===== config.mk =====
export PLATFORM = ihp-sg13g2
export DESIGN_NAME = dma_ctrl
export DESIGN_NICKNAME = d
export VERILOG_FILES = /design/src/rtl/dma_ctrl.sv
export SDC_FILE = /design/constraint.sdc
export NUM_CORES = 1
export LEC_CHECK = 0
export BUFFER_PORTS_ARGS = -buffer_cell sg13g2_buf_2
export CAP_MARGIN = 0
export CORE_MARGIN = 30
export CORE_UTILIZATION = 44
export CTS_CLUSTER_DIAMETER = 200
export DETAILED_ROUTE_END_ITERATION = 8
export HOLD_SLACK_MARGIN = 0.05
export PLACE_DENSITY = 0.72
export SLEW_MARGIN = 20
export SYNTH_ARGS = -nofsm -noshare
export SYNTH_HDL_FRONTEND = slang
export SYNTH_SLANG_ARGS = --single-unit

===== constraint.sdc =====
create_clock -name i_eclk -period 2 [get_ports i_eclk]
set_input_delay 0.3 -clock i_eclk [delete_from_list [all_inputs] [get_ports i_eclk]]
set_output_delay 0.3 -clock i_eclk [all_outputs]
set_load 0.01 [all_outputs]

===== src/rtl/dma_ctrl.sv =====
// Single-channel DMA controller for the MMU09 SBC: CPU register window, HALT/BA/BS
// bus handshake and a two-cycle read/write byte mover between the CH375 card and RAM.
module dma_ctrl #(
  parameter int ADDR_W = 19,
  parameter int CNT_W  = 9
) (
  input  logic              i_eclk,
  input  logic              i_reset_n,
  input  logic              i_cs_n,
  input  logic              i_rw,
  input  logic [2:0]        i_addr,
  input  logic [7:0]        i_data,
  output logic [7:0]        o_data,
  output logic              o_halt_n,
  input  logic              i_ba,
  input  logic              i_bs,
  output logic              o_busmaster,
  output logic [ADDR_W-1:0] o_padr,
  output logic              o_ramcs_n,
  output logic              o_ram_rw,
  output logic [7:0]        o_ram_wdata,
  input  logic [7:0]        i_ram_rdata,
  output logic              o_dev_rd_n,
  output logic              o_dev_wr_n,
  input  logic              i_dev_ready,
  output logic [7:0]        o_dev_wdata,
  input  logic [7:0]        i_dev_rdata,
  output logic              o_irq_n
);

  typedef enum logic [2:0] {
    S_IDLE,
    S_REQ,
    S_XFER_RD,
    S_XFER_WR,
    S_DONE
  } state_t;

  state_t              state_q;
  logic [ADDR_W-1:0]   addr_q;
  logic [CNT_W-1:0]    cnt_q;
  logic                dir_q;
  logic                ie_q;
  logic                done_q;
  logic                halt_n_q;
  logic                busmaster_q;
  logic [7:0]          byte_q;

  logic                busy;
  logic                reg_wr;
  logic                start_req;
  logic                status_rd;
  logic                rd_fire;
  logic                wr_fire;
  logic [CNT_W-1:0]    cnt_next;
  logic [23:0]         addr_pad;
  logic [15:0]         cnt_pad;
  logic [7:0]          status;

  assign busy      = (state_q == S_REQ) || (state_q == S_XFER_RD) || (state_q == S_XFER_WR);
  assign reg_wr    = !i_cs_n && !i_rw && !busy;
  assign start_req = reg_wr && (i_addr == 3'd5) && i_data[7];
  assign status_rd = !i_cs_n && i_rw && (i_addr == 3'd5);
  assign rd_fire   = (state_q == S_XFER_RD) && i_dev_ready;
  assign wr_fire   = (state_q == S_XFER_WR);
  assign cnt_next  = cnt_q - CNT_W'(1);
  assign addr_pad  = 24'(addr_q);
  assign cnt_pad   = 16'(cnt_q);
  assign status    = {busy, done_q, 4'b0000, ie_q, dir_q};

  // Register window, handshake FSM and address/count stepping share one clocked process
  // so that CPU writes (only legal when not busy) never race the transfer updates.
  always_ff @(negedge i_eclk or negedge i_reset_n) begin
    if (!i_reset_n) begin
      state_q     <= S_IDLE;
      addr_q      <= '0;
      cnt_q       <= '0;
      dir_q       <= 1'b0;
      ie_q        <= 1'b0;
      done_q      <= 1'b0;
      halt_n_q    <= 1'b1;
      busmaster_q <= 1'b0;
    end else begin
      if (status_rd)
        done_q <= 1'b0;

      if (reg_wr) begin
        case (i_addr)
          3'd0: addr_q <= ADDR_W'({addr_pad[23:8], i_data});
          3'd1: addr_q <= ADDR_W'({addr_pad[23:16], i_data, addr_pad[7:0]});
          3'd2: addr_q <= ADDR_W'({5'b00000, i_data[2:0], addr_pad[15:0]});
          3'd3: cnt_q  <= CNT_W'({cnt_pad[15:8], i_data});
          3'd4: cnt_q  <= CNT_W'({7'b0000000, i_data[0], cnt_pad[7:0]});
          3'd5: begin
            dir_q <= i_data[0];
            ie_q  <= i_data[1];
          end
          default: ;
        endcase
      end

      case (state_q)
        S_IDLE, S_DONE: begin
          state_q <= S_IDLE;
          if (start_req) begin
            // An empty block completes on the spot without touching the bus.
            if (cnt_q != '0) begin
              state_q  <= S_REQ;
              halt_n_q <= 1'b0;
            end else begin
              done_q <= 1'b1;
            end
          end
        end
        S_REQ: begin
          if (i_ba && i_bs) begin
            state_q     <= S_XFER_RD;
            busmaster_q <= 1'b1;
          end
        end
        S_XFER_RD: begin
          if (i_dev_ready)
            state_q <= S_XFER_WR;
        end
        S_XFER_WR: begin
          addr_q <= addr_q + ADDR_W'(1);
          cnt_q  <= cnt_next;
          if (cnt_next == '0) begin
            state_q     <= S_DONE;
            halt_n_q    <= 1'b1;
            busmaster_q <= 1'b0;
            done_q      <= 1'b1;
          end else begin
            state_q <= S_XFER_RD;
          end
        end
        default: state_q <= S_IDLE;
      endcase
    end
  end

  always_ff @(negedge i_eclk) begin
    if (rd_fire)
      byte_q <= dir_q ? i_ram_rdata : i_dev_rdata;
  end

  always_comb begin
    o_data = 8'h00;
    case (i_addr)
      3'd0: o_data = addr_pad[7:0];
      3'd1: o_data = addr_pad[15:8];
      3'd2: o_data = addr_pad[23:16];
      3'd3: o_data = cnt_pad[7:0];
      3'd4: o_data = cnt_pad[15:8];
      3'd5: o_data = status;
      default: o_data = 8'h00;
    endcase
  end

  // Strobes decode from the registered state; the read strobe also waits on device ready.
  assign o_dev_rd_n  = !(rd_fire && !dir_q);
  assign o_dev_wr_n  = !(wr_fire && dir_q);
  assign o_ramcs_n   = !((rd_fire && dir_q) || (wr_fire && !dir_q));
  assign o_ram_rw    = !(wr_fire && !dir_q);
  assign o_ram_wdata = byte_q;
  assign o_dev_wdata = byte_q;
  assign o_padr      = addr_q;
  assign o_halt_n    = halt_n_q;
  assign o_busmaster = busmaster_q;
  assign o_irq_n     = !(done_q && ie_q);

endmodule


-- Yosys cells after proc, flatten, opt, wreduce, memory -nomap -nowiden
Index checks and enable logic that the tools add are counted.
- flip-flop bits (word level): 44
- muxes and demuxes: 26
- reduce and logical (&&, ||, !) cells: 47
- equality and inequality tests: 19
- add/sub/neg operators: 2
- operators by type and width (operator ; number):
    one-hot mux 19 bit (3 select lines) ; 1
    one-hot mux 8 bit (6 select lines) ; 1
    2-to-1 mux 19 bit ; 2
    adder 19 x 1 -> 19 bit (second input constant) ; 1
    2-to-1 mux 9 bit ; 2
    one-hot mux 9 bit (2 select lines) ; 1
    != test 2 bit (second input constant) ; 8
    AND reduction 4 bit ; 4
    nonzero test 2 bit ; 8
    logical AND 1 bit ; 13
    equality test 3 x 2 -> 1 bit (second input constant) ; 4
    one-hot mux 3 bit (4 select lines) ; 1
    2-to-1 mux 1 bit ; 11
    equality test 3 bit (second input constant) ; 3
    zero test 1 bit ; 9
    zero test 9 bit ; 1
    2-to-1 mux 3 bit ; 3
    AND reduction 3 bit ; 3
    nonzero test 9 bit ; 1
    subtractor 9 x 1 -> 9 bit (second input constant) ; 1
    2-to-1 mux 8 bit ; 1
    equality test 3 x 1 -> 1 bit (second input constant) ; 2
    zero test 3 bit ; 2
    one-hot mux 1 bit (2 select lines) ; 3
    other kinds (4) ; 8

-- Longest topological paths before layout
Gate-level depths: netlist of the first run.
- word-level depth: 9
- depth in mapped cells: 7
- mapped depth without buffers: 5

==> results of run 1 <==
==> power by group <==
| part | internal [mW] | switching, mW |
|---|---|---|
| clock | 0.240 | 0.324 |
| sequential | 1.34 | 0.0786 |
| combinational | 0.262 | 0.322 |
| total | 1.85 | 0.724 |
==> final timing paths <==
kind	slack [ps]	cells past startpoint	end	startpoint
worst max-delay path	-260	6	o_data[7]	state_q[0]$_DFFE_NN0P_
worst min-delay path	300	2	o_halt_n$_DFFE_NN1P_	o_halt_n$_DFFE_NN1P_
worst max register to register	300	10	o_padr[10]$_DFFE_NN0P_	state_q[0]$_DFFE_NN0P_
worst min register to register	300	2	o_halt_n$_DFFE_NN1P_	o_halt_n$_DFFE_NN1P_
max in group asynchronous	440	2	o_padr[4]$_DFFE_NN0P_	i_reset_n
min in group asynchronous	1330	1	o_padr[5]$_DFFE_NN0P_	i_reset_n
==> sequential cells by signal (all words and copies together), names as in the netlist <==
register,cells
state_q,3
o_halt_n,1
done_q,1
o_dev_wdata,8
ie_q,1
dir_q,1
o_padr,19
cnt_q,9
o_busmaster,1
==> layout make-up <==
type                    instances  share of cell area
flip-flops and latches         44               0.313
multi-input cells             248               0.368
clock buffers                   9              0.0188
clock inverters                48              0.0375
tie cells                       8             0.00834
inverters                      24              0.0234
repair buffers                179               0.230
==> cell families (layout without fill, tap and decap cells) <==
kind of cell,count (synthesis),after routing,synth area share
other cells,1,8,0.00146
flops,44,44,0.434
mux,8,8,0.0413
compound gates,82,82,0.166
simple gates,156,156,0.289
xor+xnor,2,2,0.00585
buf+inv,46,260,0.0618
==> per-stage QoR <==
step                cells  total power, mW  utilization  setup slack, ps
floorplan             346             1.77            -             -101
global placement      496             2.05        0.571             -185
detailed placement    496             2.07        0.571             -196
CTS                   559             2.56        0.618             -257
global route          560             2.72        0.623             -344
finish                560             2.57        0.623             -261
==> critical path, cell delays in order, from the launching register on <==
cell and delay [ps]:
sg13g2_dfrbpq_2 190, sg13g2_nor2_2 50, sg13g2_nor2_2 60, sg13g2_mux2_1 120, sg13g2_a22oi_1 80, sg13g2_o21ai_1 120, sg13g2_buf_2 120
==> repair_timing <==
action	in CTS	in global routing
setup endpoints to repair	14	27
setup buffers	7	3
gates resized for setup	25	25
pin swaps	9	12
==> metal layers <==
metal / up-vias / global-route usage
Metal3: 144 / 0.117
Metal2: 1498 / 0.172
Metal5: - / 0
Metal4: 2 / 0.00271
Metal1: 1666 / -
==> placed cells by master (no fill, tap or decap), types with 7 or more instances in the layout <==
cell | netlist | routed
sg13g2_buf_2 | 1 | 103
sg13g2_inv_1 | 25 | 66
sg13g2_buf_1 | 19 | 66
sg13g2_a21oi_1 | 31 | 29
sg13g2_dfrbpq_1 | 44 | 29
sg13g2_o21ai_1 | 26 | 26
sg13g2_nor2_1 | 33 | 25
sg13g2_nand2_1 | 25 | 21
sg13g2_nand3_1 | 20 | 20
sg13g2_nor2b_1 | 16 | 15
sg13g2_dfrbpq_2 | 0 | 15
sg13g2_a22oi_1 | 14 | 14
sg13g2_buf_4 | 0 | 14
sg13g2_nand2b_1 | 10 | 10
sg13g2_nor2_2 | 1 | 9
sg13g2_a221oi_1 | 9 | 9
sg13g2_or2_1 | 8 | 8
sg13g2_tiehi | 1 | 8
sg13g2_nand4_1 | 7 | 7
sg13g2_nor3_1 | 9 | 7
==> impl_metrics.tcl, run 1 <==
set metrics [dict create \
    hold_path_class "reg -> reg" \
    skew_ps 12.7 \
    dr_wl_metal4_um 907 \
    timing_worst_setup_path_type "reg -> out" \
    setup-tns-final_ps -1940 \
    avgViaCountPerCell 5.91 \
    timing.critical_path.from_type "flop" \
    synth_ff_type "sg13g2_dfrbpq_1" \
    route.metal3.wl_um 6960 \
    ys_top_cells_by_count "sg13g2_dfrbpq_1, sg13g2_nor2_1, sg13g2_a21oi_1, sg13g2_o21ai_1" \
    cap_violations 0 \
    total_of_flip_flops_plus_latches_after_synthesis 44 \
    grtUsageTotal 0.0715 \
    area_of_all_placed_cells_without_fillers_mm2 0.00697 \
    worst-slew-pin-transition_ps 301 \
    critPathArrivalTime_ps 1960 \
    synthTopCellsByArea "sg13g2_dfrbpq_1, sg13g2_a21oi_1, sg13g2_nor2_1, sg13g2_o21ai_1, sg13g2_nand2_1" \
    yosysTopAreaCell "sg13g2_dfrbpq_1" \
    first_global_vias 3190 \
    global_route.overflow_total 0 \
    signed_area_change_from_the_synthesized_netlist_to_the_final_layout_pct 40.4 \
    number_of_warnings_reported_in_the_yosys_synthesis_log 1 \
    cts-hold-fix-buffers 0 \
    detailedRoute.firstPassIterationCount 4 \
    worstSkewPairLatency_ps 240 \
    clock_path_buffers 2 \
    place.detailed.hpwl_um 12200 \
    htreeDepth 3 \
    n_antenna_cell 0 \
    gate_count_of_the_mapped_netlist 339 \
    synth-seq-area-share 0.434 \
    core_area_mm2 0.0112 \
    cts_buffers 9 \
    power_leakage_nw 295 \
    initial_antenna_violation_count 0 \
    final-max-slew-violation-count 0 \
    route.detailed.drc 0 \
    dieArea_mm2 0.0276 \
    drt_iter0_drc 210 \
    route.detailed.wl_per_inst_um 26.6 \
    relSlewSlack 0.880 \
    violations_in_the_final_reports "negative setup slack" \
    run_status "complete, but fails checks" \
    smallest_hold_slack_ps 297 \
    vdd_ir_drop_max_v 0.00539 \
    postRouteAntennaNets 0 \
    required_ps 1700 \
    place_congestion 0.573 \
    cts.clk_slew.worst_paths_ps 30 \
    worstPathMaxFanout 2 \
    clk_root_buffer_cell "sg13g2_buf_4" \
    fp.dieW_um 166 \
    sequential_cell_area_mm2 0.00218 \
    n_fill_cell 637 \
    report.final.setup_viol 12 \
    via_count 3310 \
    endpoint_kind "output port" \
    top_layer "Metal5" \
    die_y_um 166 \
    synth_largest_type_area_fraction 0.434 \
    floorplan.io_pins 84 \
    clock_tree_from_tritoncts "built" \
    grt_pass1_wl_um 22300 \
    netlist_area_mm2 0.00496 \
    number_of_max_fanout_violations_in_the_final_report 0 \
    cts_sinks 44 \
    finalWirelength_um 14900 \
    tap_cells 0 \
    timing.final.hold_violations 0 \
    largest_net_degree_at_the_start_of_global_routing 9 \
    syn-mean-instance-area_um2 14.6 \
    power_density_mw_per_mm2 369 \
    port_buffers 83 \
    setup_slack_ps -261 \
    metal2Wirelength_um 6980 \
    num_rows 28 \
    grt_setup_unrepaired "true" \
    multi_input_combinational_cell_area_mm2 0.00257 \
    yosys.cell_count.top_type "sg13g2_dfrbpq_1" \
    initial_core_util 0.444 \
    drive_above_1_share 0.298 \
    finish.net_count 592 \
    place_area_mm2 0.00638 \
    synth_cell_types 34 \
]
(Power assumes the default switching activity.)
==> run 2, diff against run 1 <==
--- a/config.mk
+++ b/config.mk
@@ -5,12 +5,14 @@
 export SDC_FILE = /design/constraint.sdc
 export NUM_CORES = 1
 export LEC_CHECK = 0
-export BUFFER_PORTS_ARGS = -buffer_cell sg13g2_buf_2
+export ABC_AREA = 1
+export BUFFER_PORTS_ARGS = -buffer_cell sg13g2_buf_4
 export CAP_MARGIN = 0
 export CORE_MARGIN = 30
 export CORE_UTILIZATION = 44
 export CTS_CLUSTER_DIAMETER = 200
 export DETAILED_ROUTE_END_ITERATION = 8
+export GPL_ROUTABILITY_DRIVEN = 0
 export HOLD_SLACK_MARGIN = 0.05
 export PLACE_DENSITY = 0.72
 export SLEW_MARGIN = 20
==> run 2 against run 1 <==
- the run still ends with negative setup slack unresolved
- critical path depth increased by 2
- highest routed layer unchanged
- largest power group is now combinational logic
- non-clock buffer count increased by 5
- hold slack improved by 1.8 ps
- largest cell class unchanged
==> impl_metrics.tcl, run 2 <==
set metrics [dict create \
    run_status "complete, but fails checks" \
    violations_in_the_final_reports "negative setup slack" \
    grt_setup_unrepaired "true" \
    signed_area_change_from_the_synthesized_netlist_to_the_final_layout_pct 54.1 \
    layout.cells.most_common "sg13g2_buf_4" \
    min-delay-start "o_busmaster$_DFFE_NN0P_" \
    area_of_all_placed_cells_without_fillers_mm2 0.00745 \
    place_inst 510 \
    report.final.setup_viol 8 \
    worst_hold_path.num_cells 2 \
    port_buffers 83 \
    clock_tree_from_tritoncts "built" \
    yosys.cell_count.top_type "sg13g2_nand2_1" \
    worst-slew-pin-transition_ps 214 \
    number_of_max_fanout_violations_in_the_final_report 0 \
    relSlewSlack 0.914 \
    hold_end "o_busmaster$_DFFE_NN0P_" \
    worstSkewPairLatency_ps 240 \
    initial_core_util 0.455 \
    num_rows 27 \
    yosysTopAreaCell "sg13g2_dfrbpq_1" \
    avgViaCountPerCell 5.38 \
    route.detailed.drc 0 \
    required_ps 1700 \
    via_count 3217 \
    initial_antenna_violation_count 0 \
    fp.dieW_um 165 \
    netlist_area_mm2 0.00484 \
    core_area_mm2 0.0106 \
    tap_cells 0 \
    cts_sinks 44 \
    largest_net_degree_at_the_start_of_global_routing 9 \
    global_route.overflow_total 0 \
    cap_violations 0 \
    floorplan.io_pins 84 \
    setup_slack_ps -207 \
    place.detailed.hpwl_um 11400 \
    cts_buffers 9 \
    synth_largest_type_area_fraction 0.446 \
    place_area_mm2 0.00664 \
    first_global_vias 3095 \
    finish.cell_count_without_fillers 598 \
    dieArea_mm2 0.0272 \
    timing.final.hold_violations 0 \
    critPathArrivalTime_ps 1910 \
    final-max-slew-violation-count 0 \
    gate_count_of_the_mapped_netlist 367 \
    timing.critical_path.from_type "flop" \
    synth_ff_type "sg13g2_dfrbpq_1" \
    clk_root_buffer_cell "sg13g2_buf_4" \
    finalWirelength_um 14600 \
    die_y_um 165 \
    route.detailed.wl_per_inst_um 24.4 \
    power_leakage_nw 245 \
    grtUsageTotal 0.0704 \
    hold_path_class "reg -> reg" \
    skew_ps 17.8 \
    detailedRoute.firstPassIterationCount 5 \
    ys_top_cells_by_count "sg13g2_nand2_1, sg13g2_inv_1, sg13g2_dfrbpq_1, sg13g2_nor2_1, sg13g2_a22oi_1" \
    finish.utilization 0.701 \
    cts.clk_slew.worst_paths_ps 30 \
    synth-seq-area-share 0.446 \
    htreeDepth 3 \
    r2r_setup_slack_ps 100 \
    synth_cell_types 24 \
    power_density_mw_per_mm2 631 \
    largest_register_ff_count 19 \
    finish.net_count 630 \
    cts-hold-fix-buffers 0 \
    postRouteAntennaNets 0 \
    total_of_flip_flops_plus_latches_after_synthesis 44 \
    timing_worst_setup_path_type "reg -> out" \
    clock_path_buffers 2 \
    vdd_ir_drop_max_v 0.00709 \
    grt_pass1_wl_um 21000 \
    endpoint_kind "output port" \
    number_of_warnings_reported_in_the_yosys_synthesis_log 1 \
    drt_iter0_drc 178 \
    drive_above_1_share 0.308 \
    synthTopCellsByArea "sg13g2_dfrbpq_1, sg13g2_nand2_1, sg13g2_a22oi_1, sg13g2_inv_1, sg13g2_a21oi_1" \
    regToRegStartpoint "o_padr[0]$_DFFE_NN0P_" \
    syn-mean-instance-area_um2 13.2 \
    worstPathMaxFanout 3 \
    most-common-layout-cells "sg13g2_buf_4, sg13g2_inv_1, sg13g2_buf_1" \
    setup-tns-final_ps -1180 \
    tot_pwr_mw 4.70 \
    n_antenna_cell 0 \
    worstRegToRegCells 15 \
    capturing_point_of_the_worst_reg2reg_path "o_padr[18]$_DFFE_NN0P_" \
]
==> run 2: routing by layer <==
layer	vias up	track usage	routed length, um	share of wire
Metal1	1710	-	-	-
Metal2	1402	0.183	7960	0.55
Metal3	103	0.106	5910	0.40
Metal4	2	0.000840	724	0.050
Metal5	-	0	7	0.00048
==> run 2: area by class of cell <==
| class | instances | area, um^2 |
|---|---|---|
| Clock buffer | 9 | 131 |
| Inverter | 51 | 305 |
| Sequential cell | 44 | 2210 |
| Clock inverter | 48 | 261 |
| Timing Repair Buffer | 184 | 2100 |
| Multi-Input combinational cell | 254 | 2390 |
| Fill cell | 562 | 3180 |
| Tie cell | 8 | 58.1 |
==> run 2: where the power goes <==
| group | switching (mW) | total (mW) | internal [mW] |
|---|---|---|---|
| Combinational | 1.09 | 2.12 | 1.03 |
| Clock | 0.338 | 0.579 | 0.241 |
| Sequential | 0.217 | 2.00 | 1.78 |
| Total | 1.64 | 4.70 | 3.06 |
==> run 2: worst max path at each step <==
stage                     slack [ps]                    end                    from
after floorplan                  -70              o_ramcs_n  state_q[1]$_DFFE_NN0P_
final                           -210             o_dev_rd_n  state_q[1]$_DFFE_NN0P_
after detailed placement        -150  o_padr[7]$_DFFE_NN0P_               i_addr[2]
after global placement          -140  o_padr[7]$_DFFE_NN0P_               i_addr[0]
after global routing            -280              o_data[7]  state_q[0]$_DFFE_NN0P_
after CTS                       -220              o_data[7]  state_q[2]$_DFFE_NN0P_
==> run 2: what timing repair did <==
action,CTS,global route
setup endpoints to repair,11,18
pin swaps,15,19
cloned,0,0
setup buffers,13,20
resized for setup,35,24
==> run 2: kinds of logic after synthesis <==
logic type,share of synthesized area
other,0.00150
AND/OR/NAND/NOR,0.277
AO/OA/AOI/OAI,0.181
XOR/XNOR,0.0120
flip-flops,0.446
buffers and inverters,0.0829
==> run 2: stage by stage <==
step / setup slack [ps] / hold slack [ps]
6_report: -207 / 299
5_1_grt: -285 / 312
4_1_cts: -217 / 300
3_5_place_dp: -150 / 292
3_3_place_gp: -137 / 286
2_1_floorplan: -74.0 / 279
==> run 2: critical path, stage by stage (launching register included) <==
cell and delay [ps]:
sg13g2_dfrbpq_2 200, sg13g2_inv_4 40, sg13g2_nor3_2 110, sg13g2_inv_2 50
sg13g2_nor2_2 50, sg13g2_inv_2 50, sg13g2_nor2_2 80, sg13g2_inv_2 40
sg13g2_buf_4 80
